<file path="config.mk">
export PLATFORM = asap7
export DESIGN_NAME = wb_unit
export DESIGN_NICKNAME = d
export VERILOG_FILES = /design/src/rtl/wb_unit.sv
export SDC_FILE = /design/constraint.sdc
export NUM_CORES = 1
export LEC_CHECK = 0
export ABC_CLOCK_PERIOD_IN_PS = 280
export BUFFER_PORTS_ARGS = -buffer_cell BUFx2_ASAP7_75t_R
export CAP_MARGIN = 20
export CORE_MARGIN = 3
export CORE_UTILIZATION = 50
export CORNER = BC
export DETAILED_ROUTE_END_ITERATION = 12
export PLACE_DENSITY = 0.78
export SYNTH_ARGS = -nofsm -noshare
export SYNTH_HDL_FRONTEND = slang
export SYNTH_SLANG_ARGS = --single-unit
</file>
<file path="constraint.sdc">
# times in ps, capacitances in fF
create_clock -name CLK -period 280 [get_ports CLK]
set_input_delay 14 -clock CLK [delete_from_list [all_inputs] [get_ports CLK]]
set_output_delay 14 -clock CLK [all_outputs]
set_load 2 [all_outputs]
</file>
<file path="src/rtl/wb_unit.sv">
// Write-back / retire stage: picks the register-file write for each retiring instruction,
// owns the HI/LO registers, waits on load data with a 16-cycle timeout, and counts retirements.
module wb_unit (
  input  logic        CLK,
  input  logic        RST,
  input  logic        in_valid,
  output logic        in_ready,
  input  logic [31:0] Ins,
  input  logic [31:0] Alu_result,
  input  logic [31:0] Link_pc,
  input  logic [31:0] Md_hi,
  input  logic [31:0] Md_lo,
  input  logic        mem_rvalid,
  input  logic [31:0] mem_rdata,
  output logic        we,
  output logic [4:0]  waddr,
  output logic [31:0] wdata,
  output logic [31:0] hi,
  output logic [31:0] lo,
  output logic        err,
  output logic [31:0] retired
);

  // MIPS-I opcode / funct encodings
  localparam logic [5:0] OP_RTYPE = 6'h00, OP_JAL  = 6'h03, OP_ADDI = 6'h08,
                         OP_ADDIU = 6'h09, OP_SLTI = 6'h0a, OP_SLTIU = 6'h0b,
                         OP_ANDI  = 6'h0c, OP_ORI  = 6'h0d, OP_XORI = 6'h0e,
                         OP_LW    = 6'h23;
  localparam logic [5:0] F_SLL  = 6'h00, F_SRL  = 6'h02, F_SRA  = 6'h03, F_SLLV = 6'h04,
                         F_SRLV = 6'h06, F_SRAV = 6'h07, F_JALR = 6'h09, F_MFHI = 6'h10,
                         F_MTHI = 6'h11, F_MFLO = 6'h12, F_MTLO = 6'h13, F_MULT = 6'h18,
                         F_MULTU = 6'h19, F_DIV = 6'h1a, F_DIVU = 6'h1b, F_ADD  = 6'h20,
                         F_ADDU = 6'h21, F_SUB  = 6'h22, F_SUBU = 6'h23, F_AND  = 6'h24,
                         F_OR   = 6'h25, F_XOR  = 6'h26, F_NOR  = 6'h27, F_SLT  = 6'h2a,
                         F_SLTU = 6'h2b;

  typedef enum logic {IDLE, LOADWAIT} state_t;

  state_t      state;
  logic [3:0]  wait_cnt;
  logic [4:0]  ld_rt;

  logic [5:0]  op, funct;
  logic [4:0]  rt, rd;
  logic        dec_write, dec_load, dec_hi_we, dec_lo_we;
  logic [4:0]  dec_addr;
  logic [31:0] dec_data, dec_hi_val, dec_lo_val;
  logic        unused_fields;

  assign op            = Ins[31:26];
  assign rt            = Ins[20:16];
  assign rd            = Ins[15:11];
  assign funct         = Ins[5:0];
  assign unused_fields = ^{Ins[25:21], Ins[10:6]};

  assign in_ready = (state == IDLE);

  always_comb begin
    // NOTE: every output of this block gets a default first, so no path leaves one unassigned (no latch).
    dec_write  = 1'b0;
    dec_load   = 1'b0;
    dec_hi_we  = 1'b0;
    dec_lo_we  = 1'b0;
    dec_addr   = rd;
    dec_data   = Alu_result;
    dec_hi_val = Md_hi;
    dec_lo_val = Md_lo;
    case (op)
      OP_RTYPE: begin
        case (funct)
          F_ADD, F_ADDU, F_SUB, F_SUBU, F_AND, F_OR, F_XOR, F_NOR, F_SLT, F_SLTU,
          F_SLL, F_SRL, F_SRA, F_SLLV, F_SRLV, F_SRAV: dec_write = 1'b1;
          F_JALR: begin dec_write = 1'b1; dec_data = Link_pc; end
          F_MFHI: begin dec_write = 1'b1; dec_data = hi; end
          F_MFLO: begin dec_write = 1'b1; dec_data = lo; end
          F_MTHI: begin dec_hi_we = 1'b1; dec_hi_val = Alu_result; end
          F_MTLO: begin dec_lo_we = 1'b1; dec_lo_val = Alu_result; end
          F_MULT, F_MULTU, F_DIV, F_DIVU: begin dec_hi_we = 1'b1; dec_lo_we = 1'b1; end
          default: ;
        endcase
      end
      OP_ADDI, OP_ADDIU, OP_SLTI, OP_SLTIU, OP_ANDI, OP_ORI, OP_XORI: begin
        dec_write = 1'b1;
        dec_addr  = rt;
      end
      OP_JAL: begin
        dec_write = 1'b1;
        dec_addr  = 5'd31;
        dec_data  = Link_pc;
      end
      OP_LW:   dec_load = 1'b1;
      default: ;
    endcase
  end

  always_ff @(posedge CLK) begin
    if (!RST) begin
      state    <= IDLE;
      wait_cnt <= 4'd0;
      ld_rt    <= 5'd0;
      we       <= 1'b0;
      waddr    <= 5'd0;
      wdata    <= 32'd0;
      hi       <= 32'd0;
      lo       <= 32'd0;
      err      <= 1'b0;
      retired  <= 32'd0;
    end else begin
      // NOTE: non-blocking default; a later assignment in this block overrides it for a one-cycle pulse.
      we <= 1'b0;
      case (state)
        IDLE: begin
          if (in_valid) begin
            if (dec_load) begin
              ld_rt    <= rt;
              wait_cnt <= 4'd0;
              state    <= LOADWAIT;
            end else begin
              retired <= retired + 32'd1;
              if (dec_hi_we) hi <= dec_hi_val;
              if (dec_lo_we) lo <= dec_lo_val;
              // r0 writes are dropped and leave waddr/wdata untouched
              if (dec_write && dec_addr != 5'd0) begin
                we    <= 1'b1;
                waddr <= dec_addr;
                wdata <= dec_data;
              end
            end
          end
        end
        LOADWAIT: begin
          if (mem_rvalid) begin
            state   <= IDLE;
            retired <= retired + 32'd1;
            if (ld_rt != 5'd0) begin
              we    <= 1'b1;
              waddr <= ld_rt;
              wdata <= mem_rdata;
            end
          end else if (wait_cnt == 4'hF) begin
            err     <= 1'b1;
            state   <= IDLE;
            retired <= retired + 32'd1;
          end else begin
            wait_cnt <= wait_cnt + 4'd1;
          end
        end
        default: state <= IDLE;
      endcase
    end
  end

endmodule
</file>
==> metrics.md, run 1 <==
| Metric | Value |
|---|---|
| Setup bufs post-CTS | `0` |
| ANT cells | `0` |
| Worst EP required | `roughly 340 ps` |
| CP arrival | `312 ps` |
| Main combinational cell family by area after synthesis | `compound AO/OA/AOI/OAI gates` |
| Synthesized cell area | `145 sq um` |
| Bufs on Longest Clock Path | `2` |
| Sw Ratio | `between 20% and 30%` |
| Die W | `~23 um` |
| Avg Vias per Cell | `between 7 and 8` |
| Post-DRT Antenna Nets | `0` |
| DR DRC count | `0` |
| Worst slew pin tran | `around 170 ps` |
| Ports | `332` |
| Worst Path Buf+Inv | `0` |
| Core footprint | `between 200 and 300 sq um` |
| Cell internal pwr | `~1.5 mW` |
| Status | `finished with violations` |
| Layout Nets | `a little under 2,000` |
| Clk network pwr share | `between 40% and 50%` |
| Worst-path clk slew | `roughly 15 ps` |
| Fin Setup TNS | `0 ps` |
| Skew final | `approximately 6.9 ps` |
| CP endpoint kind | `flip-flop` |
| Syn Nets | `roughly 1,500` |
| Row count | `62` |
| Mean Syn Cell Area | `approximately 0.11 sq um` |
| Wire per inst | `about 2.7 um` |
| Max cap viols | `0` |
| Top Family by Delay on Critical Path | `simple AND/OR/NAND/NOR gates` |
| Overall Global Routing Usage | `around 11%` |
| Fin crit share | `a little under 90%` |
| HP Class | `input port to flip-flop` |
| CTS tree | `done` |
| Hpwl dp | `approximately 3.8 mm` |
| Clock Latency Late Sink | `~67 ps` |
| Vias | `around 15,000` |
| Share of cells above drive strength 1 | `53.2%` |
| Routed WL | `~5.2 mm` |
| Initial Utilization | `slightly above 50%` |
| Failing checks | `hold timing` |
| Pin count of the biggest net entering global routing | `67` |
| CTS Sinks | `~150` |
| Adder-cell area share of the yosys netlist | `0%` |
| Slew headroom | `48.3%` |
| Root Buffer | `BUFx4` |
| GPL Wtd Cong | `roughly 0.58` |
| TritonRoute pass-1 iters | `4` |
| Crit-path slowest cell | `DFFHQNx1` |
| Fmax | `roughly 4.0 GHz` |
| Grt ovf | `0` |
| Layout Area Growth over Synthesis | `31.7%` |
| NetSw | `around 600 uW` |
| Leak | `roughly 130 nW` |
| Area after DPL | `167 sq um` |
| CP dominant cell by count | `OR3x2` |
| Synthesis Warnings | `1` |
| Hold_ws | `-1.69 ps` |
| Reg power frac | `38.3%` |
| Worst R2R Setup Slack | `~32 ps` |
| Xor and xnor area share after synthesis | `0.441%` |
| Design area | `around 190 sq um` |
| Distinct cells, synth | `30` |
| CP peak stage delay | `~48 ps` |
| First-pass GRT wire length | `7.51 mm` |
| Compound-cell area share of the yosys netlist | `roughly 36%` |
| Post-synthesis simple-gate area fraction | `a little under a quarter` |
| Total CTS buffers | `17` |
| H-tree levels | `4` |
| IO Port Bufs | `around 320` |
| CP startpoint kind | `flip-flop` |
| Synth top area share | `between 20% and 30%` |
| RSZ-0062 raised after global routing | `no` |
| PD cells | `approximately 11,000 nW/um^2` |
| Synth Register Bits | `approximately 150` |
| Final slew viol count | `0` |
| Synth area leader | `DFFHQNx1` |
| Final Hold Vio Count | `1` |
| Die Area | `between 500 and 600 sq um` |
| Crit-path cells | `OR3x2 > OR5x1 > OR3x2 > OR3x2 > OR4x1 > OA211x2` |
| Final setup violation count | `0` |
| CP Max Fanout | `5` |
| Crit Path Category | `flip-flop to flip-flop` |
| Gate power share | `about 16%` |
| Peak supply drop | `just over 5000 uV` |
| Area contributors post-synth | `DFFHQNx1, AO21x1, OA211x2, AND2x2, BUFx2` |
| Post-layout util | `67.2%` |
| Minimum clock period | `~250 ps` |
| Register area share after synthesis | `between 20% and 30%` |
| Vias in the first global route | `12,900` |
| Iteration-0 DRC Markers | `around 430` |
| Post-synthesis instance total | `~1,300` |
| Die height | `between 20 and 25 um` |
## cell usage after synthesis, drive strengths merged
| master | n |
|---|---|
| AOI211 | 6 |
| OR4 | 19 |
| OA211 | 150 |
| AND3 | 56 |
| INV | 160 |
| OR2 | 46 |
| AND2 | 109 |
| OR5 | 4 |
| AO31 | 5 |
| XOR2 | 1 |
| NAND2 | 78 |
| XNOR2 | 3 |
| OR3 | 23 |
| AOI21 | 8 |
| DFFHQN | 145 |
| OA21 | 5 |
| NOR2 | 42 |
| AO211 | 9 |
| NOR3 | 2 |
| OAI21 | 9 |
| AOI221 | 2 |
| AO221 | 33 |
| AND5 | 2 |
| OA31 | 4 |
| AND4 | 4 |
| BUF | 110 |
| AO21 | 215 |
| AO32 | 33 |
## area by class of cell
cell class                 instances  area, sq um
multi-input combinational        868         88.1
sequential                       145         42.3
timing repair buffer             578         42.9
tap                              124         3.62
clock inverter                    13         3.32
fill                            1442         93.3
clock buffer                      19         4.24
inverter                         160         7.00
## power groups by stage
stage | clock network (mW) | logic (mW) | registers (mW)
after floorplan | 0 | 0.169 | 0.822
after global placement | 0 | 0.262 | 0.822
after detailed placement | 0 | 0.265 | 0.822
after CTS | 0.942 | 0.329 | 0.796
after global routing | 0.969 | 0.352 | 0.794
final | 0.941 | 0.340 | 0.795
## cell families after synthesis
group / Yosys count
flops: 145
xor+xnor: 4
buf+inv: 270
simple gates: 385
compound gates: 479
## placed cells by master (no fill, tap or decap), drive strengths merged
cell type and count:
XOR2 1, NOR2 42, CKINVDC 7, AO32 33
AND5 2, INV 166, OA211 150, AOI21 8
NOR3 2, OAI21 9, BUF 597, NAND2 78
AND4 4, AOI221 2, OR3 23, OA31 4
XNOR2 3, OA21 5, AND3 56, AND2 109
OR5 4, AO31 5, OR4 19, AO211 9
DFFHQN 145, AO21 215, AOI211 6, AO221 33
OR2 46
## timing repair
item                      4_1_cts  5_1_grt
hold buffers                  216       13
hold endpoints to repair       84       14
gates resized for setup         0        0
## registers in the layout (all words and copies together), names as in the netlist
register,count
ld_rt,5
wait_cnt,4
waddr,5
lo,32
we,1
retired,32
hi,32
state,1
wdata,32
err,1
## worst register-to-register path, stage by stage (launching register included)
cell and delay, ps:
DFFHQNx1 48, OR3x2 30, OR5x1 45, OR3x2 34, OR3x2 32, OR4x1 32, OA211x2 27
## per-stage QoR
step           setup slack, ps  hold slack, ps  power, mW  cells
2_1_floorplan             38.2            21.9      0.992   1283
3_3_place_gp              30.1            36.4       1.08   1646
3_5_place_dp              28.4            36.3       1.09   1646
4_1_cts                   34.8         0.00708       2.07   1894
5_1_grt                   27.3          0.0979       2.12   1907
6_report                  32.3           -1.69       2.08   1907
## layer usage
layer	vias up	track usage (%)	routed length [um]
M7	-	0	0
M6	0	0	0
M5	0	5.29	410
M4	263	7.58	992
M3	1390	20.8	2230
M2	7389	21.9	1570
M1	5498	-	-
## path summary, 6_finish.rpt
| kind | from | endpoint | cells past startpoint |
|---|---|---|---|
| worst max-delay path | retired[4] | retired[21] | 6 |
| worst min register to register | err | err | 1 |
| worst min-delay path | RST | retired[31] | 3 |
| worst max register to register | retired[4] | retired[21] | 6 |
Power figures use the tool's default switching activity.
==> inputs of run 2 (changes only) <==
--- a/config.mk
+++ b/config.mk
@@ -5,7 +5,7 @@
 export SDC_FILE = /design/constraint.sdc
 export NUM_CORES = 1
 export LEC_CHECK = 0
-export ABC_CLOCK_PERIOD_IN_PS = 280
+export ABC_CLOCK_PERIOD_IN_PS = 260
 export BUFFER_PORTS_ARGS = -buffer_cell BUFx2_ASAP7_75t_R
 export CAP_MARGIN = 20
 export CORE_MARGIN = 3
==> constraint.sdc (replaced) <==
# times in ps, capacitances in fF
create_clock -name CLK -period 260 [get_ports CLK]
set_input_delay 13 -clock CLK [delete_from_list [all_inputs] [get_ports CLK]]
set_output_delay 13 -clock CLK [all_outputs]
set_load 2 [all_outputs]
==> metrics.md, run 2 (synthesized netlist as in run 1, its figures left out) <==
| Metric | Value |
|---|---|
| Core footprint | `roughly 280 sq um` |
| GPL Wtd Cong | `roughly 0.58` |
| Max cap viols | `0` |
| Share of cells above drive strength 1 | `53.7%` |
| Final slew viol count | `0` |
| Bufs on Longest Clock Path | `2` |
| Final setup violation count | `0` |
| Fin crit share | `between 90% and 100%` |
| Routed WL | `around 5.2 mm` |
| H-tree levels | `4` |
| Die Area | `approximately 530 sq um` |
| Initial Utilization | `approximately half` |
| Setup ws final | `11.6 ps` |
| Die W | `~23 um` |
| CP endpoint kind | `flip-flop` |
| WL M2 | `around 1.7 mm` |
| Worst slew pin tran | `about 160 ps` |
| Post-CTS Hold Fix Bufs | `~230` |
| Layout Nets | `1,985` |
| Wire per inst | `2.72 um` |
| TritonRoute pass-1 iters | `4` |
| Vias in the first global route | `between 10,000 and 15,000` |
| Crit Path Category | `flip-flop to flip-flop` |
| # resized after CTS | `0` |
| PD cells | `roughly 12,000 nW/um^2` |
| IO Port Bufs | `~320` |
| Post-layout util | `about two thirds` |
| Setup bufs post-CTS | `0` |
| Leak | `approximately 130 nW` |
| Ports | `between 300 and 400` |
| CTS Sinks | `between 100 and 150` |
| Minimum clock period | `about 250 ps` |
| Fmax | `between 4 and 5 GHz` |
| Root Buffer | `BUFx4` |
| Avg Vias per Cell | `between 7 and 8` |
| First-pass GRT wire length | `between 7 and 8 mm` |
| Overall Global Routing Usage | `approximately 11%` |
| CP Max Fanout | `32` |
| Status | `completed` |
| CP startpoint kind | `flip-flop` |
| Hpwl dp | `3.86 mm` |
| M4 WL post-DR | `around 880 um` |
| Total CTS buffers | `17` |
| Peak supply drop | `5960 uV` |
| M3 Wirelength | `2.24 mm` |
| FILL cells | `~1,400` |
| HP Class | `input port to flip-flop` |
| Die height | `23.1 um` |
| Vias | `~15,000` |
| Most common cell after layout, fill and taps aside | `BUFx2` |
| DR DRC count | `0` |
| Iteration-0 DRC Markers | `between 400 and 500` |
| Grt ovf | `0` |
| Worst-path clk slew | `~13 ps` |
| CP arrival | `between 300 and 400 ps` |
| Worst EP required | `around 320 ps` |
| Pin count of the biggest net entering global routing | `55` |
| CTS tree | `done` |
| Overall Power | `between 2 and 2.5 mW` |
| Dpl ws | `roughly 18 ps` |
| Fin Setup TNS | `0 ps` |
| Footprint of the multi-input gates | `around 90 sq um` |
| ANT cells | `0` |
| Final Hold Vio Count | `0` |
| FF/Latch Area | `roughly 42 sq um` |
| Layout Area Growth over Synthesis | `32.8%` |
| Skew final | `between 8 and 9 ps` |
| Clock Latency Late Sink | `approximately 68 ps` |
| Most frequent cells in the layout | `BUFx2, AO21x1, INVx1, OA211x2, DFFHQNx1` |
| Post-DRT Antenna Nets | `0` |
| RSZ-0062 raised after global routing | `no` |
| Slew headroom | `slightly above 50%` |
| Hold_ws | `1.50 ps` |
| Row count | `between 60 and 70` |
-- run 2: worst paths after layout --
check	depth (start not counted)	end	slack, ps	startpoint
worst max register to register	8	wdata[7]	12	state
worst max-delay path	8	wdata[7]	12	state
worst min register to register	1	err	37	err
worst min-delay path	4	wdata[23]	1	mem_rdata[23]
-- run 2: area by class of cell --
class | instances | share of cell area, %
Clock buffer | 22 | 2.69
Tap cell | 124 | 1.87
Clock inverter | 10 | 1.16
Timing Repair Buffer | 597 | 23.1
Inverter | 160 | 3.62
Sequential cell | 145 | 21.9
Multi-Input combinational cell | 868 | 45.6
-- run 2: worst max-delay path, stage by stage (launching register included) --
cell      delay (ps)
DFFHQNx1          54
INVx1             32
BUFx6f            26
AO21x1            26
AO221x1           22
AO21x1            16
OA211x2           22
BUFx2             14
AO21x1            14
-- run 2: metal layers --
layer / track usage, % / share of wire (%)
M4: 6.94 / 17
M3: 20.5 / 43
M6: 0 / 0.13
M5: 6.21 / 8.6
M7: 0 / 0
M2: 22.2 / 32
-- run 2: metrics by stage --
step / area, sq um / instances
after floorplan: 145 / 1283
after detailed placement: 168 / 1658
after global placement: 168 / 1658
after CTS: 193 / 1918
final: 193 / 1926
after global routing: 193 / 1926
-- run 2: power breakdown --
group | switching, mW | leakage, nW | internal [mW] | total, mW
clock network | 0.420 | 6.04 | 0.609 | 1.03
registers | 0.00377 | 23.9 | 0.853 | 0.857
logic | 0.165 | 97.7 | 0.208 | 0.373
total | 0.588 | 128 | 1.67 | 2.26
==> inputs of run 3 (changes only) <==
==> constraint.sdc (replaced) <==
# times in ps, capacitances in fF
create_clock -name CLK -period 260 [get_ports CLK]
set_input_delay 52 -clock CLK [delete_from_list [all_inputs] [get_ports CLK]]
set_output_delay 52 -clock CLK [all_outputs]
set_load 2 [all_outputs]
==> metrics.md, run 3 (synthesized netlist as in run 1, its figures left out) <==
| Metric | Value |
|---|---|
| Status | `completed` |
| Worst EP required | `320 ps` |
| Most frequent cells in the layout | `BUFx2, AO21x1, INVx1, OA211x2, DFFHQNx1` |
| Overall Power | `2.03 mW` |
| Max cap viols | `0` |
| Overall Global Routing Usage | `between 10% and 20%` |
| Setup ws final | `9.26 ps` |
| Post-layout util | `62.0%` |
| Final Hold Vio Count | `0` |
| Inst Count DP | `between 1,500 and 2,000` |
| Fin crit share | `a little over nine tenths` |
| Final slew viol count | `0` |
| Core footprint | `285 sq um` |
| Worst slew pin tran | `roughly 91 ps` |
| Fin Setup TNS | `0 ps` |
| # resized after CTS | `0` |
| DR DRC count | `0` |
| GPL Wtd Cong | `roughly 0.60` |
| CTS Sinks | `approximately 150` |
| Layout Area Growth over Synthesis | `21.4%` |
| CP Max Fanout | `32` |
| Row count | `slightly above 60` |
| M3 Wirelength | `approximately 2 mm` |
| WL M2 | `between 1.5 and 2 mm` |
| PD cells | `around 12,000 nW/um^2` |
| Worst-path clk slew | `about 13 ps` |
| Vias in the first global route | `between 10,000 and 15,000` |
| H-tree levels | `4` |
| Routed WL | `approximately 4.8 mm` |
| CP arrival | `311 ps` |
| Setup bufs post-CTS | `0` |
| ANT cells | `0` |
| TritonRoute pass-1 iters | `4` |
| Peak supply drop | `roughly 5500 uV` |
| Final setup violation count | `0` |
| Slew headroom | `a little over 70%` |
| CP endpoint kind | `flip-flop` |
| Share of cells above drive strength 1 | `a little under half` |
| CP startpoint kind | `flip-flop` |
| Root Buffer | `BUFx4` |
| Minimum clock period | `251 ps` |
| Vias | `about 13,000` |
| Total CTS buffers | `17` |
| Bufs on Longest Clock Path | `2` |
| Die Area | `531 sq um` |
| IO Port Bufs | `between 300 and 400` |
| Dpl ws | `4.24 ps` |
| Pin count of the biggest net entering global routing | `42` |
| Die W | `roughly 23 um` |
| Ports | `roughly 330` |
| Crit Path Category | `flip-flop to flip-flop` |
| Wire per inst | `about 2.8 um` |
| Leak | `between 100 and 150 nW` |
| Clock Latency Late Sink | `65 ps` |
| Die height | `about 23 um` |
| Grt ovf | `0` |
| Hpwl dp | `roughly 3.9 mm` |
| CTS tree | `done` |
| Top Layer Used | `M6` |
| Avg Vias per Cell | `7.79` |
| Post-DRT Antenna Nets | `0` |
| First-pass GRT wire length | `between 6 and 7 mm` |
| Initial Utilization | `51.1%` |
| Post-route insts no fill | `between 1,500 and 2,000` |
| Post-CTS Hold Fix Bufs | `0` |
| Most common cell after layout, fill and taps aside | `BUFx2` |
| Fmax | `3.99 GHz` |
| Layout Nets | `between 1,500 and 2,000` |
| M4 WL post-DR | `905 um` |
| HP Class | `input port to flip-flop` |
| RSZ-0062 raised after global routing | `no` |
| Skew final | `between 5 and 6 ps` |
| Iteration-0 DRC Markers | `~310` |
## run 3: cell count changes in the layout (fill, tap and decap cells not counted)
cell	before	now
CKINVDCx6p67	4	2
BUFx2	557	320
BUFx24	4	1
CKINVDCx5p33	1	2
BUFx6f	9	22
BUFx3	32	31
INVx5	2	6
BUFx4f	0	1
## run 3: through the flow
stage	hold WS, ps	area, sq um
after floorplan	35.3	145
after global placement	36.6	170
after detailed placement	36.9	170
after CTS	7.24	176
after global routing	7.20	176
final	10.5	176
## run 3: path summary, 6_finish.rpt
| kind | start | to | slack, ps | depth (start not counted) |
|---|---|---|---|---|
| worst max-delay path | state | wdata[4] | 9 | 7 |
| worst min-delay path | mem_rvalid | err | 11 | 3 |
| worst max register to register | state | wdata[4] | 9 | 7 |
| worst min register to register | err | err | 38 | 1 |
## run 3: where the power goes
| group | leakage [nW] | switching, mW | internal (mW) |
|---|---|---|---|
| combinational | 89.5 | 0.141 | 0.156 |
| clock | 4.90 | 0.414 | 0.466 |
| sequential | 23.9 | 0.00380 | 0.854 |
## run 3: layout make-up
| class | count | area, sq um |
|---|---|---|
| well taps | 124 | 3.62 |
| clock buffers | 19 | 3.92 |
| multi-input cells | 868 | 88.1 |
| repair buffers | 373 | 29.2 |
| fillers | 1589 | 108 |
| clock inverters | 13 | 2.26 |
| flip-flops and latches | 145 | 42.3 |
| inverters | 160 | 7.00 |
## run 3: critical path, stage by stage (launching register included)
cell and delay, ps:
DFFHQNx1 63, INVx1 36, BUFx6f 27, AO21x1 24
AO221x1 22, AO21x1 16, OA211x2 24, AO21x1 16
## run 3: layer usage
layer	vias to the layer above	global-route usage, %
M7	-	0
M6	0	0
M5	2	4.96
M4	192	7.74
M3	1158	18.3
M2	6824	20.8
M1	5088	-
